<file path="config.mk">
export PLATFORM = ihp-sg13g2
export DESIGN_NAME = rob
export DESIGN_NICKNAME = d
export VERILOG_FILES = /design/src/rtl/rob_pkg.sv /design/src/rtl/rob_query.sv /design/src/rtl/rob.sv
export SDC_FILE = /design/constraint.sdc
export NUM_CORES = 2
export LEC_CHECK = 0
export BUFFER_PORTS_ARGS = -buffer_cell sg13g2_buf_2
export CAP_MARGIN = 20
export CELL_PAD_IN_SITES_DETAIL_PLACEMENT = 1
export CELL_PAD_IN_SITES_GLOBAL_PLACEMENT = 1
export CORE_MARGIN = 35
export CORE_UTILIZATION = 46
export CTS_CLUSTER_SIZE = 6
export DETAILED_ROUTE_END_ITERATION = 8
export PLACE_DENSITY_LB_ADDON = 0.05
export SKIP_LAST_GASP = 1
export SYNTH_ARGS = -nofsm -noshare
export SYNTH_HDL_FRONTEND = slang
export SYNTH_SLANG_ARGS = --single-unit
</file>
<file path="constraint.sdc">
create_clock -name clk_in -period 14.75 [get_ports clk_in]
set_input_delay 2.95 -clock clk_in [delete_from_list [all_inputs] [get_ports clk_in]]
set_output_delay 2.95 -clock clk_in [all_outputs]
set_load 0.01 [all_outputs]
</file>
<file path="src/rtl/rob_pkg.sv">
// Shared sizing and entry-type encodings for the reorder buffer slice.
package rob_pkg;

  localparam int ROB_SIZE_DEF  = 8;
  localparam int ROB_WIDTH_DEF = 3;

  typedef enum logic [2:0] {
    ENTRY_REG    = 3'd0,
    ENTRY_STORE  = 3'd1,
    ENTRY_BRANCH = 3'd2
  } entry_type_e;

endpackage

</file>
<file path="src/rtl/rob_query.sv">
// Combinational operand lookup into the ROB with same-cycle bypass from
// the RS and LSB result broadcasts.
module rob_query
  import rob_pkg::*;
#(
  parameter int ROB_SIZE  = ROB_SIZE_DEF,
  parameter int ROB_WIDTH = ROB_WIDTH_DEF
) (
  input  logic [ROB_WIDTH-1:0]      id,
  input  logic [ROB_SIZE-1:0]       busy,
  input  logic [ROB_SIZE-1:0]       done,
  input  logic [ROB_SIZE-1:0][31:0] value,
  input  logic                      rs_ready,
  input  logic [ROB_WIDTH-1:0]      rs_rob_id,
  input  logic [31:0]               rs_value,
  input  logic                      lsb_ready,
  input  logic [ROB_WIDTH-1:0]      lsb_rob_id,
  input  logic [31:0]               lsb_value,
  output logic                      qry_ready,
  output logic [31:0]               qry_value
);

  // Stored result first, then RS, then LSB; an idle slot answers nothing.
  always_comb begin
    qry_ready = 1'b0;
    qry_value = '0;
    if (busy[id]) begin
      if (done[id]) begin
        qry_ready = 1'b1;
        qry_value = value[id];
      end else if (rs_ready && rs_rob_id == id) begin
        qry_ready = 1'b1;
        qry_value = rs_value;
      end else if (lsb_ready && lsb_rob_id == id) begin
        qry_ready = 1'b1;
        qry_value = lsb_value;
      end
    end
  end

endmodule

</file>
<file path="src/rtl/rob.sv">
// Reorder buffer: in-order allocation and retirement of in-flight
// instructions, result capture from the RS/LSB buses, mispredict flush.
module rob
  import rob_pkg::*;
#(
  parameter int ROB_SIZE  = ROB_SIZE_DEF,
  parameter int ROB_WIDTH = ROB_WIDTH_DEF
) (
  input  logic                 clk_in,
  input  logic                 rst_in,
  input  logic                 rdy_in,
  output logic                 rob_full,
  output logic [ROB_WIDTH-1:0] rob_tail,
  input  logic                 dec_ready,
  input  logic [2:0]           dec_type,
  input  logic [4:0]           dec_rd,
  input  logic                 dec_pred,
  input  logic [31:0]          dec_alt_pc,
  input  logic [ROB_WIDTH-1:0] qry_j_id,
  input  logic [ROB_WIDTH-1:0] qry_k_id,
  output logic                 qry_j_ready,
  output logic                 qry_k_ready,
  output logic [31:0]          qry_j_value,
  output logic [31:0]          qry_k_value,
  input  logic                 rs_ready,
  input  logic [ROB_WIDTH-1:0] rs_rob_id,
  input  logic [31:0]          rs_value,
  input  logic                 lsb_ready,
  input  logic [ROB_WIDTH-1:0] lsb_rob_id,
  input  logic [31:0]          lsb_value,
  output logic                 commit_valid,
  output logic [4:0]           commit_rd,
  output logic [31:0]          commit_value,
  output logic [ROB_WIDTH-1:0] commit_rob_id,
  output logic                 store_commit,
  output logic                 clear,
  output logic [31:0]          clear_pc
);

  logic [ROB_SIZE-1:0]       busy;
  logic [ROB_SIZE-1:0]       done;
  logic [ROB_SIZE-1:0][31:0] value;
  logic [ROB_SIZE-1:0]       pred;
  entry_type_e               etype  [ROB_SIZE];
  logic [4:0]                rd     [ROB_SIZE];
  logic [31:0]               alt_pc [ROB_SIZE];
  logic [ROB_WIDTH-1:0]      head;
  logic [ROB_WIDTH-1:0]      tail;
  logic [ROB_WIDTH:0]        count;
  logic                      do_alloc;
  logic                      do_retire;

  assign rob_full  = (count == (ROB_WIDTH+1)'(ROB_SIZE));
  assign rob_tail  = tail;
  assign do_alloc  = dec_ready && !rob_full && !clear;
  assign do_retire = busy[head] && done[head] && !clear;

  // While clear is high the queue only flushes; nothing else moves.
  always_ff @(posedge clk_in or posedge rst_in) begin
    if (rst_in) begin
      busy          <= '0;
      done          <= '0;
      value         <= '0;
      pred          <= '0;
      for (int i = 0; i < ROB_SIZE; i++) begin
        etype[i]  <= ENTRY_REG;
        rd[i]     <= '0;
        alt_pc[i] <= '0;
      end
      head          <= '0;
      tail          <= '0;
      count         <= '0;
      commit_valid  <= 1'b0;
      commit_rd     <= '0;
      commit_value  <= '0;
      commit_rob_id <= '0;
      store_commit  <= 1'b0;
      clear         <= 1'b0;
      clear_pc      <= '0;
    end else if (rdy_in) begin
      commit_valid <= 1'b0;
      store_commit <= 1'b0;
      clear        <= 1'b0;
      if (clear) begin
        busy  <= '0;
        done  <= '0;
        head  <= '0;
        tail  <= '0;
        count <= '0;
      end else begin
        if (do_alloc) begin
          busy[tail]   <= 1'b1;
          done[tail]   <= 1'b0;
          etype[tail]  <= entry_type_e'(dec_type);
          rd[tail]     <= dec_rd;
          pred[tail]   <= dec_pred;
          alt_pc[tail] <= dec_alt_pc;
          tail         <= tail + ROB_WIDTH'(1);
        end
        // LSB written first so an RS hit on the same id overrides it.
        for (int i = 0; i < ROB_SIZE; i++) begin
          if (busy[i] && lsb_ready && lsb_rob_id == ROB_WIDTH'(i)) begin
            done[i]  <= 1'b1;
            value[i] <= lsb_value;
          end
          if (busy[i] && rs_ready && rs_rob_id == ROB_WIDTH'(i)) begin
            done[i]  <= 1'b1;
            value[i] <= rs_value;
          end
        end
        if (do_retire) begin
          busy[head]    <= 1'b0;
          head          <= head + ROB_WIDTH'(1);
          commit_rob_id <= head;
          case (etype[head])
            ENTRY_REG: begin
              commit_valid <= 1'b1;
              commit_rd    <= rd[head];
              commit_value <= value[head];
            end
            ENTRY_STORE: store_commit <= 1'b1;
            ENTRY_BRANCH: begin
              if (value[head][0] != pred[head]) begin
                clear    <= 1'b1;
                clear_pc <= alt_pc[head];
              end
            end
            default: ;
          endcase
        end
        case ({do_alloc, do_retire})
          2'b10:   count <= count + (ROB_WIDTH+1)'(1);
          2'b01:   count <= count - (ROB_WIDTH+1)'(1);
          default: count <= count;
        endcase
      end
    end
  end

  rob_query #(.ROB_SIZE(ROB_SIZE), .ROB_WIDTH(ROB_WIDTH)) u_query_j (
    .id(qry_j_id), .busy(busy), .done(done), .value(value),
    .rs_ready(rs_ready), .rs_rob_id(rs_rob_id), .rs_value(rs_value),
    .lsb_ready(lsb_ready), .lsb_rob_id(lsb_rob_id), .lsb_value(lsb_value),
    .qry_ready(qry_j_ready), .qry_value(qry_j_value)
  );

  rob_query #(.ROB_SIZE(ROB_SIZE), .ROB_WIDTH(ROB_WIDTH)) u_query_k (
    .id(qry_k_id), .busy(busy), .done(done), .value(value),
    .rs_ready(rs_ready), .rs_rob_id(rs_rob_id), .rs_value(rs_value),
    .lsb_ready(lsb_ready), .lsb_rob_id(lsb_rob_id), .lsb_value(lsb_value),
    .qry_ready(qry_k_ready), .qry_value(qry_k_value)
  );

endmodule

</file>
### Word level (Yosys, flattened, before mapping)

Cells that the tools add are included.

| operators by class | value |
|---|---|
| $lt $le $gt $ge | 9 |
| add/subtract/negate cells | 4 |
| shift-type cells | 0 |
| reduce and logical (&&, ||, !) cells | 90 |
| multiplexer cells | 114 |
| bitwise operators | 8 |
| divide/modulo/power cells | 0 |
| multiply operators | 0 |
| equality and inequality tests | 24 |

Operators with widths:

| cell | number |
|---|---|
| 32-bit 2-to-1 mux | 30 |
| 32-bit binary-select mux with 3-bit select | 4 |
| 256-bit bitwise mux | 1 |
| 32-bit demux with 3-bit select | 1 |
| 8-bit 2-to-1 mux | 7 |
| 1-bit logical AND | 43 |
| 1-bit 2-to-1 mux | 43 |
| 40-bit bitwise mux | 1 |
| 4-bit nonzero test | 8 |
| 3-bit AND reduction | 10 |
| 24-bit bitwise mux | 1 |
| 3-bit equality test (second input constant) | 8 |
| 2-bit AND reduction | 11 |
| 1-bit binary-select mux with 3-bit select | 7 |
| 3-bit 2-to-1 mux | 7 |
| 2-bit nonzero test | 10 |
| 8-bit bitwise AND | 2 |
| 3-bit by 4-bit less-than comparator with 1-bit output (second input constant) | 4 |
| 8-bit inverter | 2 |
| 5-bit binary-select mux with 3-bit select | 1 |
| 5-bit demux with 3-bit select | 1 |
| 3-bit by 2-bit equality test with 1-bit output (second input constant) | 5 |
| 5-bit 2-to-1 mux | 3 |
| 3-bit equality test | 4 |
| other kinds (25) | 35 |

| storage, ports and cells | value |
|---|---|
| memory bits (writable) | 0 |
| bits in registers | 685 |
| word-level logic and storage cells | 301 |
| bits in latches | 0 |
| memories | 0 |
| ROM bits | 0 |
| output and inout bits | 145 |

### Logic depth before layout (Yosys ltp)

| logic depth | value |
|---|---|
| word-level depth | 11 |
| gate-level depth with buffers | 12 |
| depth with buffers taken out | 6 |

### Modules after synthesis

From an unflattened synthesis, not the netlist that was laid out.

| unflattened totals | value |
|---|---|
| cell total of the unflattened synthesis | 3742 |
| area total of the unflattened synthesis | 72991.9 um^2 |

By module, submodules not included:

| module | cells an instance | area an instance (um^2) | instances |
|---|---|---|---|
| rob | 3166 | 61927.7 | 1 |
| rob_query | 288 | 5532.1 | 2 |

### Worst setup path after synthesis

Ideal clock, no wire load.

| path | value |
|---|---|
| path type | input to output |
| start point | in qry_j_id[0] |
| end point | out qry_j_value[10] |
| path slack | 7.865 ns |
| data arrival time | 3.935 ns |
| buffers on the path | 3 |
| cell stages on the path | 8 |
| data required time | 11.800 ns |
| cells stage by stage | buf_2 buf_4 buf_2 mux4_1 a21oi_1 nor2_1 a21oi_1 nor2_1 |

| on the way | value |
|---|---|
| cells in the longest elaborated chain, start to end | 6 |
| elaborated cells between the ends (all ways) | 14 |
| those cells by class | eq/ne: 2; mux: 10; reduce/logical: 2 |

Ends and longest elaborated chain:

| what | line | source |
|---|---|---|
| start, declared | rob.sv:19 | `input logic [ROB_WIDTH-1:0] qry_j_id,` |
| 3-bit equality test | rob_query.sv:34 | `end else if (lsb_ready && lsb_rob_id == id) begin` |
| 1-bit logical AND | rob_query.sv:34 |  |
| 32-bit 2-to-1 mux | rob_query.sv:34 |  |
| 32-bit 2-to-1 mux | rob_query.sv:31 | `end else if (rs_ready && rs_rob_id == id) begin` |
| 32-bit 2-to-1 mux | rob_query.sv:28 | `if (done[id]) begin` |
| 32-bit 2-to-1 mux * | rob_query.sv:27 | `if (busy[id]) begin` |
| end, declared | rob.sv:23 | `output logic [31:0] qry_j_value,` |

Mark *: on every way between the ends. The rest lies on a longest branch, timed or not. The select of a mux whose other input is x is not followed.

### Final worst setup path

| path | value |
|---|---|
| start point | in qry_j_id[0] |
| end point | out qry_j_value[17] |

The elaborated chain is that of the path after synthesis.

==> run metrics <==
Hold Path End=commit_rob_id[0]; CTS tree=done; Comb pwr share=0.251; R2R Setup Slk=11420 ps; Metal2 GRT Util=0.248; post-synthesis cell type count=37; Yosys top cell by area=dfrbpq_1; slew margin rel.=0.471; Final nets=4211; Metal4 routed WL=2770 um; Synth top area share=0.461; Switching Share=0.240; hold path depth=2; worst endpoint required time=11800 ps; Yosys reg bits=685; CP Max Fanout=8; Clk pwr share=0.280; CTS resizes=0; Initial Util=0.465; length of routed Metal3 wiring=87700 um; Top cell by count, worst path=buf_1; die area=219000 sq um; gpl congestion=0.518; DRT antenna net count=0; Metal3 Use GR=0.186; Worst Path Buf+Inv=6; slowest CP cell=buf_1; max-fanout violation count=1; final hold violation count=0; DR WL/cell=45.3 um; Well Taps=0; # diodes=0; initial antenna violation count=0; P&R area growth vs syn=13.5%; post-CTS setup buffer count=0; DIE WIDTH=468 um; Core Region=156000 sq um; slowest stage delay, CP=410 ps; Min Hold Slack=303 ps; Lkg Pwr=4900 nW; status=complete, but fails checks; FF-to-FF Start=count[2]; first-pass GRT wire length=270000 um; Setup crit start kind=input port; worst setup path category=input port to primary output; Metal4 usage=0.000761; Reg power frac=0.469; HPWL after DPL=143000 um; clk slew on worst S/H paths=20 ps; Port Buffers=267; synthesized area=72700 sq um; Peak Freq=120 MHz; Clock Latency Late Sink=400 ps; Worst-Margin Slew=1330 ps; routed length on Metal2=94800 um; count leader, synth=dfrbpq_1; CTS root buffer=buf_16; Final Max Slew Viols=0; R2R depth=8; RR Endpoint=rd[37]; Power Dens Cells=107 nW/um^2; Mapped Cells=3552; crit-path cells=buf_2 > buf_1 > buf_1 > buf_1 > buf_1 > mux4_1 > nor2b_1 > a21oi_1 > nor2_1 > a21oi_1 > nor2_1 > buf_2; Final Cycle Share=0.565; Mapped Avg Cell Area=20.5 sq um; P_int=0.00671 W; Num CTS Buffers=164; Post-synth top flop=dfrbpq_1; clock sinks=685; drt pass-1 iters=5; worst vdd ir=0.00138 V; CP endpoint kind=primary output; CTS max path bufs=4; Tmin final=8340 ps; failing checks=fanout limit; top cells by area, synth=dfrbpq_1 46%, mux4_1 15%, mux2_1 13%, a21oi_1 6.2%, nor2b_1 2.9%; largest net degree at the start of global routing=17; hold crit path type=register to register; Arrival @ worst endpoint=5390 ps; Tot GR Track Use=0.107; RSZ-0062 raised after global routing=false; commonest cells in the netlist=685 x dfrbpq_1, 538 x mux2_1, 499 x a21oi_1, 285 x mux4_1, 239 x nor2_1; syn_nets=3675; violation count after the first detailed-route iteration=1320; CP top delay family=buffers and inverters; # DRC=0; ratio of cells with drive above 1 in the final layout=0.112; GRT Max-Usage Layer=Metal2; num ports=268; routed vias=29677; Die Y=468 um; final setup skew=16.6 ps; vias in the first global route=32362; total grt overflow=0; Total Wirelength=186000 um; post-synthesis sequential area ratio=0.461; CTS Hold Buffers Added=0; max_cap viols=0; H-Tree Depth=5; TNS Setup=0 ps; sw power=0.00212 W; Final setup viols=0; vias per cell=7.24; Synth Warn #=1; Cell Rows=104; hold wc startpoint=commit_rob_id[0]
[final cells by class]
cell class	instances	area, sq um
Clock buffer	177	8030
Clock inverter	2	16.3
Fill cell	9338	73700
Inverter	19	129
Multi-Input combinational cell	2403	34400
Sequential cell	685	33600
Timing Repair Buffer	815	6400
[stage by stage]
stage / cells / total power, W / area (sq um) / setup slack [ps] / utilization
floorplan: 3552 / 0.00583 / 72700 / 108 / -
global placement: 3922 / 0.00630 / 74500 / 6430 / 0.477
detailed placement: 3922 / 0.00637 / 74500 / 6410 / 0.477
CTS: 4101 / 0.00885 / 82600 / 6400 / 0.528
global route: 4101 / 0.00917 / 82600 / 6270 / 0.528
finish: 4101 / 0.00883 / 82600 / 6410 / 0.528
[worst max path at each step]
stage / startpoint / end / slack [ps] / depth (start not counted)
2_1_floorplan: rst_in / alt_pc[0] / 110 / 1
3_3_place_gp: qry_j_id[0] / qry_j_value[17] / 6430 / 12
3_5_place_dp: qry_j_id[0] / qry_j_value[17] / 6410 / 12
4_1_cts: qry_j_id[0] / qry_j_value[17] / 6400 / 12
5_1_grt: qry_j_id[0] / qry_j_value[14] / 6270 / 12
6_report: qry_j_id[0] / qry_j_value[17] / 6410 / 12
[cell usage in the layout, fill, tap and decap left out, drive strengths merged, types with 3 or more instances in the layout]
cell type,synthesis,routed
a21oi,499,499
buf,445,992
and3,9,9
nand2,196,196
mux2,538,538
nor3,15,15
mux4,285,285
and4,7,7
and2,110,110
dfrbpq,685,685
nor2,241,241
o21ai,198,198
nor2b,235,235
nand3b,3,3
nand3,15,15
a22oi,4,4
nand2b,9,9
a21o,9,9
xnor2,12,12
nor4,4,4
nand4,8,8
inv,19,21
[routing by layer]
metal   vias up  share of wire
Metal3      399           0.47
Metal1    14603              -
Metal2    14658           0.51
Metal5        -         0.0017
Metal4       17          0.015
[power groups by stage]
stage                     Combinational [W]  Clock, W  Sequential [W]
after global routing                0.00240   0.00255         0.00422
after detailed placement            0.00222         0         0.00416
after floorplan                     0.00173         0         0.00410
after CTS                           0.00224   0.00247         0.00415
final                               0.00222   0.00247         0.00414
after global placement              0.00218         0         0.00412
[worst reg2reg max path: stages (launching register included)]
cell	delay, ps
dfrbpq_1	270
nor3_2	80
a21oi_1	310
nand2_1	170
nor4_1	1030
buf_1	460
buf_1	340
buf_1	330
mux2_1	220
[sequential cells by signal, summed over array words and instances (netlist names), 4 cells and up]
register	flops
alt_pc	256
busy	8
clear_pc	32
commit_rd	5
commit_value	32
count	4
done	8
etype	24
pred	8
rd	40
value	256
[kinds of logic (layout without fill, tap and decap cells)]
family          after synthesis  in the layout  synth area share
compound gates              712            712            0.0895
mux                         823            823             0.284
simple gates                855            855            0.0977
xor+xnor                     13             13           0.00259
flops                       685            685             0.461
buf+inv                     464           1013            0.0652
Power figures use the tool's default switching activity.
